[src/rtl/lsu_mem_stage.sv]
// MEM-stage load/store unit: lane-shifts stores, extends loads, and stalls until the data memory handshake completes.
// Optional `LSU_TIMEOUT_EN` aborts a BUSY access after TIMEOUT_CYCLES cycles with no dmem_ready.
module lsu_mem_stage #(
  parameter int ADDR_W         = 32,
  parameter int TIMEOUT_CYCLES = 64
) (
  input  logic              clk,
  input  logic              reset,
  input  logic              req_valid,
  input  logic              mem_read,
  input  logic [3:0]        mem_write,
  input  logic [1:0]        read_size,
  input  logic              read_signed,
  input  logic [ADDR_W-1:0] addr,
  input  logic [31:0]       store_data,
  output logic              stall,
  output logic [31:0]       load_data,
  output logic              load_valid,
  output logic              access_err,
  output logic              dmem_req,
  output logic              dmem_we,
  output logic [3:0]        dmem_be,
  output logic [ADDR_W-1:0] dmem_addr,
  output logic [31:0]       dmem_wdata,
  input  logic              dmem_ready,
  input  logic [31:0]       dmem_rdata
);

  typedef enum logic [1:0] {IDLE, BUSY, DONE} state_t;

  state_t            state_q, state_d;
  logic              we_q, we_d;
  logic [3:0]        be_q, be_d;
  logic [ADDR_W-1:0] addr_q, addr_d;
  logic [31:0]       wdata_q, wdata_d;
  logic              is_load_q, is_load_d;
  logic [1:0]        size_q, size_d;
  logic              sgn_q, sgn_d;
  logic [1:0]        off_q, off_d;
  logic [31:0]       load_data_q, load_data_d;
  logic              timeout;

  function automatic logic [31:0] extend_load(input logic [31:0] rdata, input logic [1:0] size,
                                               input logic sgn, input logic [1:0] off);
    logic [31:0] w;
    logic [15:0] h;
    w = rdata >> {off, 3'b000};
    h = off[1] ? rdata[31:16] : rdata[15:0];
    case (size)
      2'd0:    return sgn ? {{24{w[7]}}, w[7:0]} : {24'd0, w[7:0]};
      2'd1:    return sgn ? {{16{h[15]}}, h} : {16'd0, h};
      default: return rdata;
    endcase
  endfunction

`ifdef LSU_TIMEOUT_EN
  localparam int CNT_W = $clog2(TIMEOUT_CYCLES + 1);
  logic [CNT_W-1:0] cnt_q, cnt_d;

  assign timeout = (state_q == BUSY) && !dmem_ready && (cnt_q == CNT_W'(TIMEOUT_CYCLES));

  always_comb begin
    cnt_d = cnt_q;
    if (state_q != BUSY) cnt_d = '0;
    else if (!dmem_ready && !timeout) cnt_d = cnt_q + 1'b1;
  end

  always_ff @(posedge clk) begin
    if (reset) cnt_q <= '0;
    else       cnt_q <= cnt_d;
  end
`else
  assign timeout = 1'b0;
`endif

  logic       access, is_half, is_word, bad;
  logic [3:0] mask;

  always_comb begin
    access  = req_valid & (mem_read | (|mem_write));
    is_half = mem_read ? (read_size == 2'd1) : (mem_write == 4'b0011);
    is_word = mem_read ? (read_size == 2'd2) : (mem_write == 4'b1111);
    bad     = (mem_read & (|mem_write))
            | (mem_read & (read_size == 2'd3))
            | (!mem_read && (|mem_write) && !(mem_write inside {4'b0001, 4'b0011, 4'b1111}))
            | (is_half & addr[0])
            | (is_word & (|addr[1:0]));
    case (read_size)
      2'd0:    mask = 4'b0001;
      2'd1:    mask = 4'b0011;
      default: mask = 4'b1111;
    endcase
    if (!mem_read) mask = mem_write;
  end

  always_comb begin
    state_d     = state_q;
    we_d        = we_q;
    be_d        = be_q;
    addr_d      = addr_q;
    wdata_d     = wdata_q;
    is_load_d   = is_load_q;
    size_d      = size_q;
    sgn_d       = sgn_q;
    off_d       = off_q;
    load_data_d = load_data_q;
    stall       = 1'b0;
    access_err  = 1'b0;
    load_valid  = 1'b0;
    dmem_req    = 1'b0;
    case (state_q)
      IDLE: begin
        if (access) begin
          if (bad) begin
            access_err = 1'b1;
          end else begin
            stall     = 1'b1;
            we_d      = !mem_read;
            be_d      = mask << addr[1:0];
            addr_d    = {addr[ADDR_W-1:2], 2'b00};
            wdata_d   = store_data << {addr[1:0], 3'b000};
            is_load_d = mem_read;
            size_d    = read_size;
            sgn_d     = read_signed;
            off_d     = addr[1:0];
            state_d   = BUSY;
          end
        end
      end
      BUSY: begin
        if (timeout) begin
          access_err = 1'b1;
          state_d    = IDLE;
        end else begin
          dmem_req = 1'b1;
          stall    = 1'b1;
          if (dmem_ready) begin
            if (is_load_q) load_data_d = extend_load(dmem_rdata, size_q, sgn_q, off_q);
            state_d = DONE;
          end
        end
      end
      DONE: begin
        // req_valid here still belongs to the retiring instruction.
        load_valid = is_load_q;
        state_d    = IDLE;
      end
      default: state_d = IDLE;
    endcase
  end

  always_ff @(posedge clk) begin
    if (reset) begin
      state_q     <= IDLE;
      we_q        <= 1'b0;
      be_q        <= 4'd0;
      addr_q      <= '0;
      wdata_q     <= 32'd0;
      is_load_q   <= 1'b0;
      size_q      <= 2'd0;
      sgn_q       <= 1'b0;
      off_q       <= 2'd0;
      load_data_q <= 32'd0;
    end else begin
      state_q     <= state_d;
      we_q        <= we_d;
      be_q        <= be_d;
      addr_q      <= addr_d;
      wdata_q     <= wdata_d;
      is_load_q   <= is_load_d;
      size_q      <= size_d;
      sgn_q       <= sgn_d;
      off_q       <= off_d;
      load_data_q <= load_data_d;
    end
  end

  assign dmem_we    = we_q;
  assign dmem_be    = be_q;
  assign dmem_addr  = addr_q;
  assign dmem_wdata = wdata_q;
  assign load_data  = load_data_q;

endmodule
[config.mk]
export PLATFORM = asap7
export DESIGN_NAME = lsu_mem_stage
export DESIGN_NICKNAME = d
export VERILOG_FILES = /design/src/rtl/lsu_mem_stage.sv
export SDC_FILE = /design/constraint.sdc
export NUM_CORES = 1
export LEC_CHECK = 0
export ABC_AREA = 1
export BUFFER_PORTS_ARGS = -buffer_cell BUFx2_ASAP7_75t_R
export CAP_MARGIN = 10
export CORE_MARGIN = 3
export CORE_UTILIZATION = 48
export CORNER = TC
export DETAILED_ROUTE_END_ITERATION = 6
export MAX_ROUTING_LAYER = M5
export PLACE_DENSITY_LB_ADDON = 0.05
export SLEW_MARGIN = 15
export SYNTH_ARGS = -nofsm -noshare
export SYNTH_HDL_FRONTEND = slang
export SYNTH_SLANG_ARGS = --single-unit
[constraint.sdc]
# times in ps, capacitances in fF
create_clock -name clk -period 410 [get_ports clk]
set_input_delay 123 -clock clk [delete_from_list [all_inputs] [get_ports clk]]
set_output_delay 123 -clock clk [all_outputs]
set_load 2 [all_outputs]
==> results of run 1 <==
## kinds of logic after synthesis
kind of cell           after synthesis
AOI/OAI and AO/OA                  238
buffers and inverters              193
DFF                                107
other                                1
and+or+nand+nor                    257
## flip-flops by register name, indices dropped and copies added, names as in the netlist
| register | cells |
|---|---|
| off_q | 2 |
| size_q | 2 |
| dmem_we | 1 |
| state_q | 2 |
| dmem_addr | 30 |
| sgn_q | 1 |
| dmem_be | 4 |
| is_load_q | 1 |
| load_data | 32 |
| dmem_wdata | 32 |
## final cells by class
cell class                 count  area, sq um  share of cell area, %
clock inverter                 4       0.6853                 0.6182
tie                            2      0.08748                0.07892
multi-input combinational    495        51.07                  46.07
timing repair buffer         231        17.61                  15.89
clock buffer                  12        1.312                  1.184
inverter                     135        5.963                  5.379
tap                          100        2.916                  2.631
sequential                   107        31.20                  28.15
## per-stage QoR
stage                     cell area (sq um)  TNS [ps]  utilization [%]
after global placement                108.9         0            58.10
final                                 110.9         0            59.17
after floorplan                       93.44    -10.24                -
after CTS                             110.9         0            59.17
after detailed placement              108.9         0            58.10
after global routing                  110.9         0            59.17
## final timing paths
check                                   start       endpoint  slack (ps)  cells past startpoint
worst min register to register  load_data[19]  load_data[19]          65                      2
worst max register to register     state_q[0]  dmem_addr[10]          93                      6
worst max-delay path                 mem_read          stall          16                      7
worst min-delay path            load_data[19]  load_data[19]          65                      2
## cells in the mapped netlist, types with 4 or more instances
master,n
DFFHQNx1,107
AND3x1,23
AND2x2,92
NAND2x1,46
OR3x1,8
AOI221x1,11
NAND3x1,23
BUFx3,7
OAI21x1,63
NOR2x1,62
OA21x2,26
BUFx2,43
AOI21x1,65
INVx1,133
BUFx4f,4
AO21x1,67
## metal layers
layer  up-vias  global-route usage, %
M1        2885                      -
M2        3683                  13.72
M3         379                  15.13
M4         131                  4.969
M5           0                  3.364
M6           0                      -
M7           -                      -
## tightest hold or removal path, stage by stage (launching register included)
cell and delay, ps:
DFFHQNx1 54, AO21x1 21, AOI21x1 8
## where the power goes
group | switching (W) | internal (W)
registers | 0.00000332 | 0.000316
logic | 0.0000721 | 0.0000574
clock network | 0.000112 | 0.0000644
==> summary.md, run 1 <==
| Metric | Value |
|---|---|
| M2 Wirelength | 811 um |
| Routed wire per std cell | 2.322 um |
| FP Rows | 50 |
| CTS Sinks | 107 |
| RSZ-0062 raised after global routing | no |
| Commonest non-fill, non-tap cell in the layout | BUFx2 |
| Avg Cell Area, Syn | 0.1167 sq um |
| Drt via density | 6.517 |
| Highest metal used | M5 |
| Status | completed |
| P&R area growth vs syn | 19.38% |
| #FFs+latches synth | 107 |
| Ant. Diodes | 0 |
| Pwr/cell area | 5643 nW/um^2 |
| Max-Slew Margin vs Limit | 21.56% |
| Initial core utilization | 49.56% |
| Worst-Skew Late Latency | 68 ps |
| Final Non-Filler Cells | 1086 |
| Number of buffers and inverters on the critical path | 2 |
| I/O Buffers | 210 |
| Final Power | 0.0006255 W |
| Most frequent cells in the layout | 211 x BUFx2, 132 x INVx1, 107 x DFFHQNx1, 92 x AND2x2, 67 x AO21x1 |
| XOR/XNOR Fraction of Synth Area | 0% |
| Pre-CTS setup slack | 14.42 ps |
| Total grt overflow | 0 |
| CP max-delay cell | NAND2x2 |
| Hold Crit Class | reg2reg |
| Antenna-violating nets left | 0 |
| Crit-path cells | BUFx2, AOI21x1, OAI21x1, NOR3x2, NAND2x2, NAND2x2, BUFx2 |
| Core area | 187.4 sq um |
| CP arrival | 271 ps |
| Final Skew | 4.213 ps |
| Die Span X | 19.91 um |
| First-pass GRT wire length | 3763 um |
| Tightest Pin Transition | 251.0 ps |
| Vias in the first global route | 6893 |
| Ys Warns | 1 |
| Netlist cell types | 26 |
| Largest net degree at the start of global routing | 125 |
| Simple-gate share of the synthesized area | 26.36% |
| P_leak | 102.2 nW |
| DR iter-0 viols | 171 |
| Post-synthesis cell count | 796 |
| Main combinational cell family by area after synthesis | compound AO/OA/AOI/OAI gates |
| Post-CTS Resized | 0 |
| Hold buffers post-CTS | 0 |
| FILL cells | 1099 |
| Class of the most critical setup path | in2out |
| Hold Fails Final Rpt | 0 |
| Synth top area share | 33.60% |
| Share of cells above drive strength 1 | 38.03% |
| Startpoint Class | input port |
| Final period utilization | 96.08% |
| Die area | 396.3 sq um |
| Final setup vio count | 0 |
| CTS max path bufs | 2 |
| All-Layer GR Usage | 9.871% |
| Max Cap Viol | 0 |
| Setup Buffers After CTS | 0 |
| Io pins | 213 |
| DR DRC count | 0 |
| Routability cong. | 0.6157 |
| Biggest cell delay along the critical path | 24 ps |
| Complex-gate fraction of the synthesized area | 28.58% |
| M3 WL | 1171 um |
| Seq/Total Area, Yosys | 33.60% |
| Worst Setup End Kind | output port |
| Fmax | 2538 MHz |
| CP max FO | 4 |
| Root Buffer | BUFx4 |
| Largest area contributor in the netlist | DFFHQNx1 |
| Cell area after synthesis | 92.86 sq um |
| Critical Path RT | 287 ps |
| Worst Setup Slack, final | 16.06 ps |
| Slew Limit Fails | 0 |
| Hold WS | 65.14 ps |
| Dpl cells | 1070 |
| Fin crit period | 393.9 ps |
| Asr flop ratio synth | 0% |
| Via Count | 7078 |
| Adder-Cell Fraction of Synth Area | 0% |
| Worst-path clk slew | 31 ps |
| Num CTS Buffers | 9 |
| Final #Nets | 1089 |
| H-tree levels | 3 |
| Worst path top cell family by delay | simple AND/OR/NAND/NOR gates |
| Worst ir drop on vdd | 2.147 mV |
| DRT Pass-1 Iters | 2 |
| Die span in y | 19.91 um |
| CTS tree | built |
| M4 routed WL | 358 um |
| Hpwl dp | 2036 um |
| Ys flop type | DFFHQNx1 |
| Synth top area cells | DFFHQNx1 34%, AND2x2 8.7%, AOI21x1 8.2% |
| Detailed Route WL | 2522 um |
Power figures use the tool's default switching activity.
==> run 2: changes to the inputs <==
--- a/config.mk
+++ b/config.mk
@@ -9,11 +9,13 @@
 export BUFFER_PORTS_ARGS = -buffer_cell BUFx2_ASAP7_75t_R
 export CAP_MARGIN = 10
 export CORE_MARGIN = 3
-export CORE_UTILIZATION = 48
+export CORE_UTILIZATION = 30
 export CORNER = TC
+export CTS_CLUSTER_DIAMETER = 30
 export DETAILED_ROUTE_END_ITERATION = 6
 export MAX_ROUTING_LAYER = M5
 export PLACE_DENSITY_LB_ADDON = 0.05
+export SETUP_SLACK_MARGIN = 30.0
 export SLEW_MARGIN = 15
 export SYNTH_ARGS = -nofsm -noshare
 export SYNTH_HDL_FRONTEND = slang
==> run 2 against run 1 <==
Combinational power about the same. Sequential cell count did not move. Register-to-register slack worse by 74 ps. Routed wire length rose by 13%. Global-route usage down 2.0 points. Worst setup slack worse by 5.3 ps. Clock skew grew 1.2 ps. Worst hold slack improved by 0.29 ps. Cell area increased by 1.7%. Clock power is 8% higher.
==> summary.md, run 2 (synthesis results as in run 1) <==
| Metric | Value |
|---|---|
| Most common cell on crit path | OAI21x1 |
| CP max FO | 124 |
| H-tree levels | 3 |
| Hold WS | 65.42 ps |
| CP arrival | 453 ps |
| Worst Setup End Kind | register |
| Fin crit period | 399.2 ps |
| All-Layer GR Usage | 7.868% |
| Final period utilization | 97.37% |
| Num CTS Buffers | 9 |
| Ant. Diodes | 0 |
| Pwr/cell area | 5696 nW/um^2 |
| FP Rows | 64 |
| P_sw | 0.0001971 W |
| Largest net degree at the start of global routing | 125 |
| Antenna-violating nets left | 0 |
| Via Count | 6921 |
| Initial core utilization | 30.62% |
| DR DRC count | 0 |
| Share of cells above drive strength 1 | 38.36% |
| Worst-Skew Late Latency | 69 ps |
| Finished Core Util | 37.18% |
| Commonest non-fill, non-tap cell in the layout | BUFx2 |
| Die area | 556.6 sq um |
| Fmax | 2505 MHz |
| P&R area growth vs syn | 21.43% |
| Final Power | 0.0006423 W |
| Die span in y | 23.59 um |
| Vias in the first global route | 6615 |
| Critical Path RT | 464 ps |
| CP max-delay cell | AND2x2 |
| Worst ir drop on vdd | 1.586 mV |
| Hold Fails Final Rpt | 0 |
| Die Span X | 23.59 um |
| Slew Limit Fails | 0 |
| Core area | 303.3 sq um |
| Worst-path clk slew | 34 ps |
| Most frequent cells in the layout | 202 x BUFx2, 130 x INVx1, 107 x DFFHQNx1, 91 x AND2x2, 67 x AO21x1 |
| First-pass GRT wire length | 4125 um |
| Root Buffer | BUFx4 |
| Final Skew | 5.445 ps |
| Sw frac | 30.68% |
| M2 Wirelength | 1048 um |
| I/O Buffers | 210 |
| M3 WL | 1289 um |
| Worst Setup Slack, final | 10.77 ps |
| CTS Sinks | 107 |
| Pre-CTS setup slack | 13.54 ps |
| Biggest cell delay along the critical path | 68 ps |
| Total grt overflow | 0 |
| CTS max path bufs | 2 |
| Drt via density | 6.202 |
| Io pins | 213 |
| Setup TNS | 0 ps |
| Routability cong. | 0.5812 |
| M4 routed WL | 333 um |
| Comb power frac | 20.6% |
| Class of the most critical setup path | in2reg |
| Max Cap Viol | 0 |
| Final #Nets | 1091 |
| Final setup vio count | 0 |
| CTS tree | built |
| Sequential share of power | 49.7% |
| Clock share of power | 29.7% |
| DR iter-0 viols | 43 |
| P_leak | 104.1 nW |
| Crit-path cells | BUFx4f, INVx2, OAI21x1, OAI21x1, NOR3x2, NAND2x2, BUFx3, BUFx24, AND2x2, NOR2x1 |
| Max-Slew Margin vs Limit | 1.614% |
| Hpwl dp | 2250 um |
| Routed wire per std cell | 2.559 um |
| DRT Pass-1 Iters | 4 |
| Status | completed |
| Detailed Route WL | 2856 um |
| Startpoint Class | input port |
| Hold Crit Class | reg2reg |
| RSZ-0062 raised after global routing | yes |
| Tightest Pin Transition | 314.8 ps |
| Cell internal pwr | 0.0004452 W |
[run 2: cell types whose count changed in the layout (fill, tap and decap cells not counted), moves of 2 or more]
cell / previous run / this run
BUFx2: 211 / 202
BUFx4f: 1 / 4
BUFx6f: 2 / 5
INVx2: 2 / 4
BUFx10: 1 / 3
BUFx3: 18 / 20
INVx1: 132 / 130
[run 2: timing repair]
item	in CTS	in global routing
pin swaps	9	3
resized for setup	15	1
setup buffers	1	2
endpoints found under the setup margin	1	2
cloned	0	0
hold endpoints to repair	0	0
hold buffers	0	0
[run 2: layer usage]
| layer | vias to the layer above | share of wire, % | global-route usage (%) |
|---|---|---|---|
| M1 | 2889 | - | - |
| M3 | 323 | 45 | 11.66 |
| M5 | 0 | 6.4 | 2.348 |
| M7 | - | 0 | - |
| M4 | 123 | 12 | 3.730 |
| M6 | 0 | 0 | - |
| M2 | 3586 | 37 | 11.90 |
[run 2: worst paths after layout]
check                                   start       endpoint  slack (ps)  cells past startpoint
worst max-delay path             mem_write[0]  dmem_addr[21]          11                     10
worst min-delay path            load_data[14]  load_data[14]          65                      2
worst max register to register     state_q[1]  dmem_addr[21]          19                      7
worst min register to register  load_data[14]  load_data[14]          65                      2
[run 2: area by class of cell]
class	instances	area, sq um
clock inverter	5	0.9769
tap	128	3.732
clock buffer	11	1.327
multi-input combinational	495	51.13
sequential	107	31.20
fill	1664	190.5
inverter	135	5.992
tie	2	0.08748
timing repair buffer	233	18.31
[run 2: worst max-delay path, delay by kind of cell]
family                 cells  cell delay [ps]
and+or+nand+nor            4              117
AOI/OAI and AO/OA          2               33
buffers and inverters      4               80
[run 2: power by group through the flow]
stage          Sequential, W  Combinational (W)  Clock (W)
2_1_floorplan       0.000332          0.0000953          0
3_3_place_gp        0.000333           0.000133          0
3_5_place_dp        0.000333           0.000132          0
4_1_cts             0.000319           0.000134   0.000197
5_1_grt             0.000319           0.000140   0.000205
6_report            0.000319           0.000132   0.000191
[run 2: per-stage QoR]
step	area, sq um	instances
2_1_floorplan	93.44	797
3_3_place_gp	109.8	1097
3_5_place_dp	109.8	1097
4_1_cts	112.6	1114
5_1_grt	112.8	1116
6_report	112.8	1116
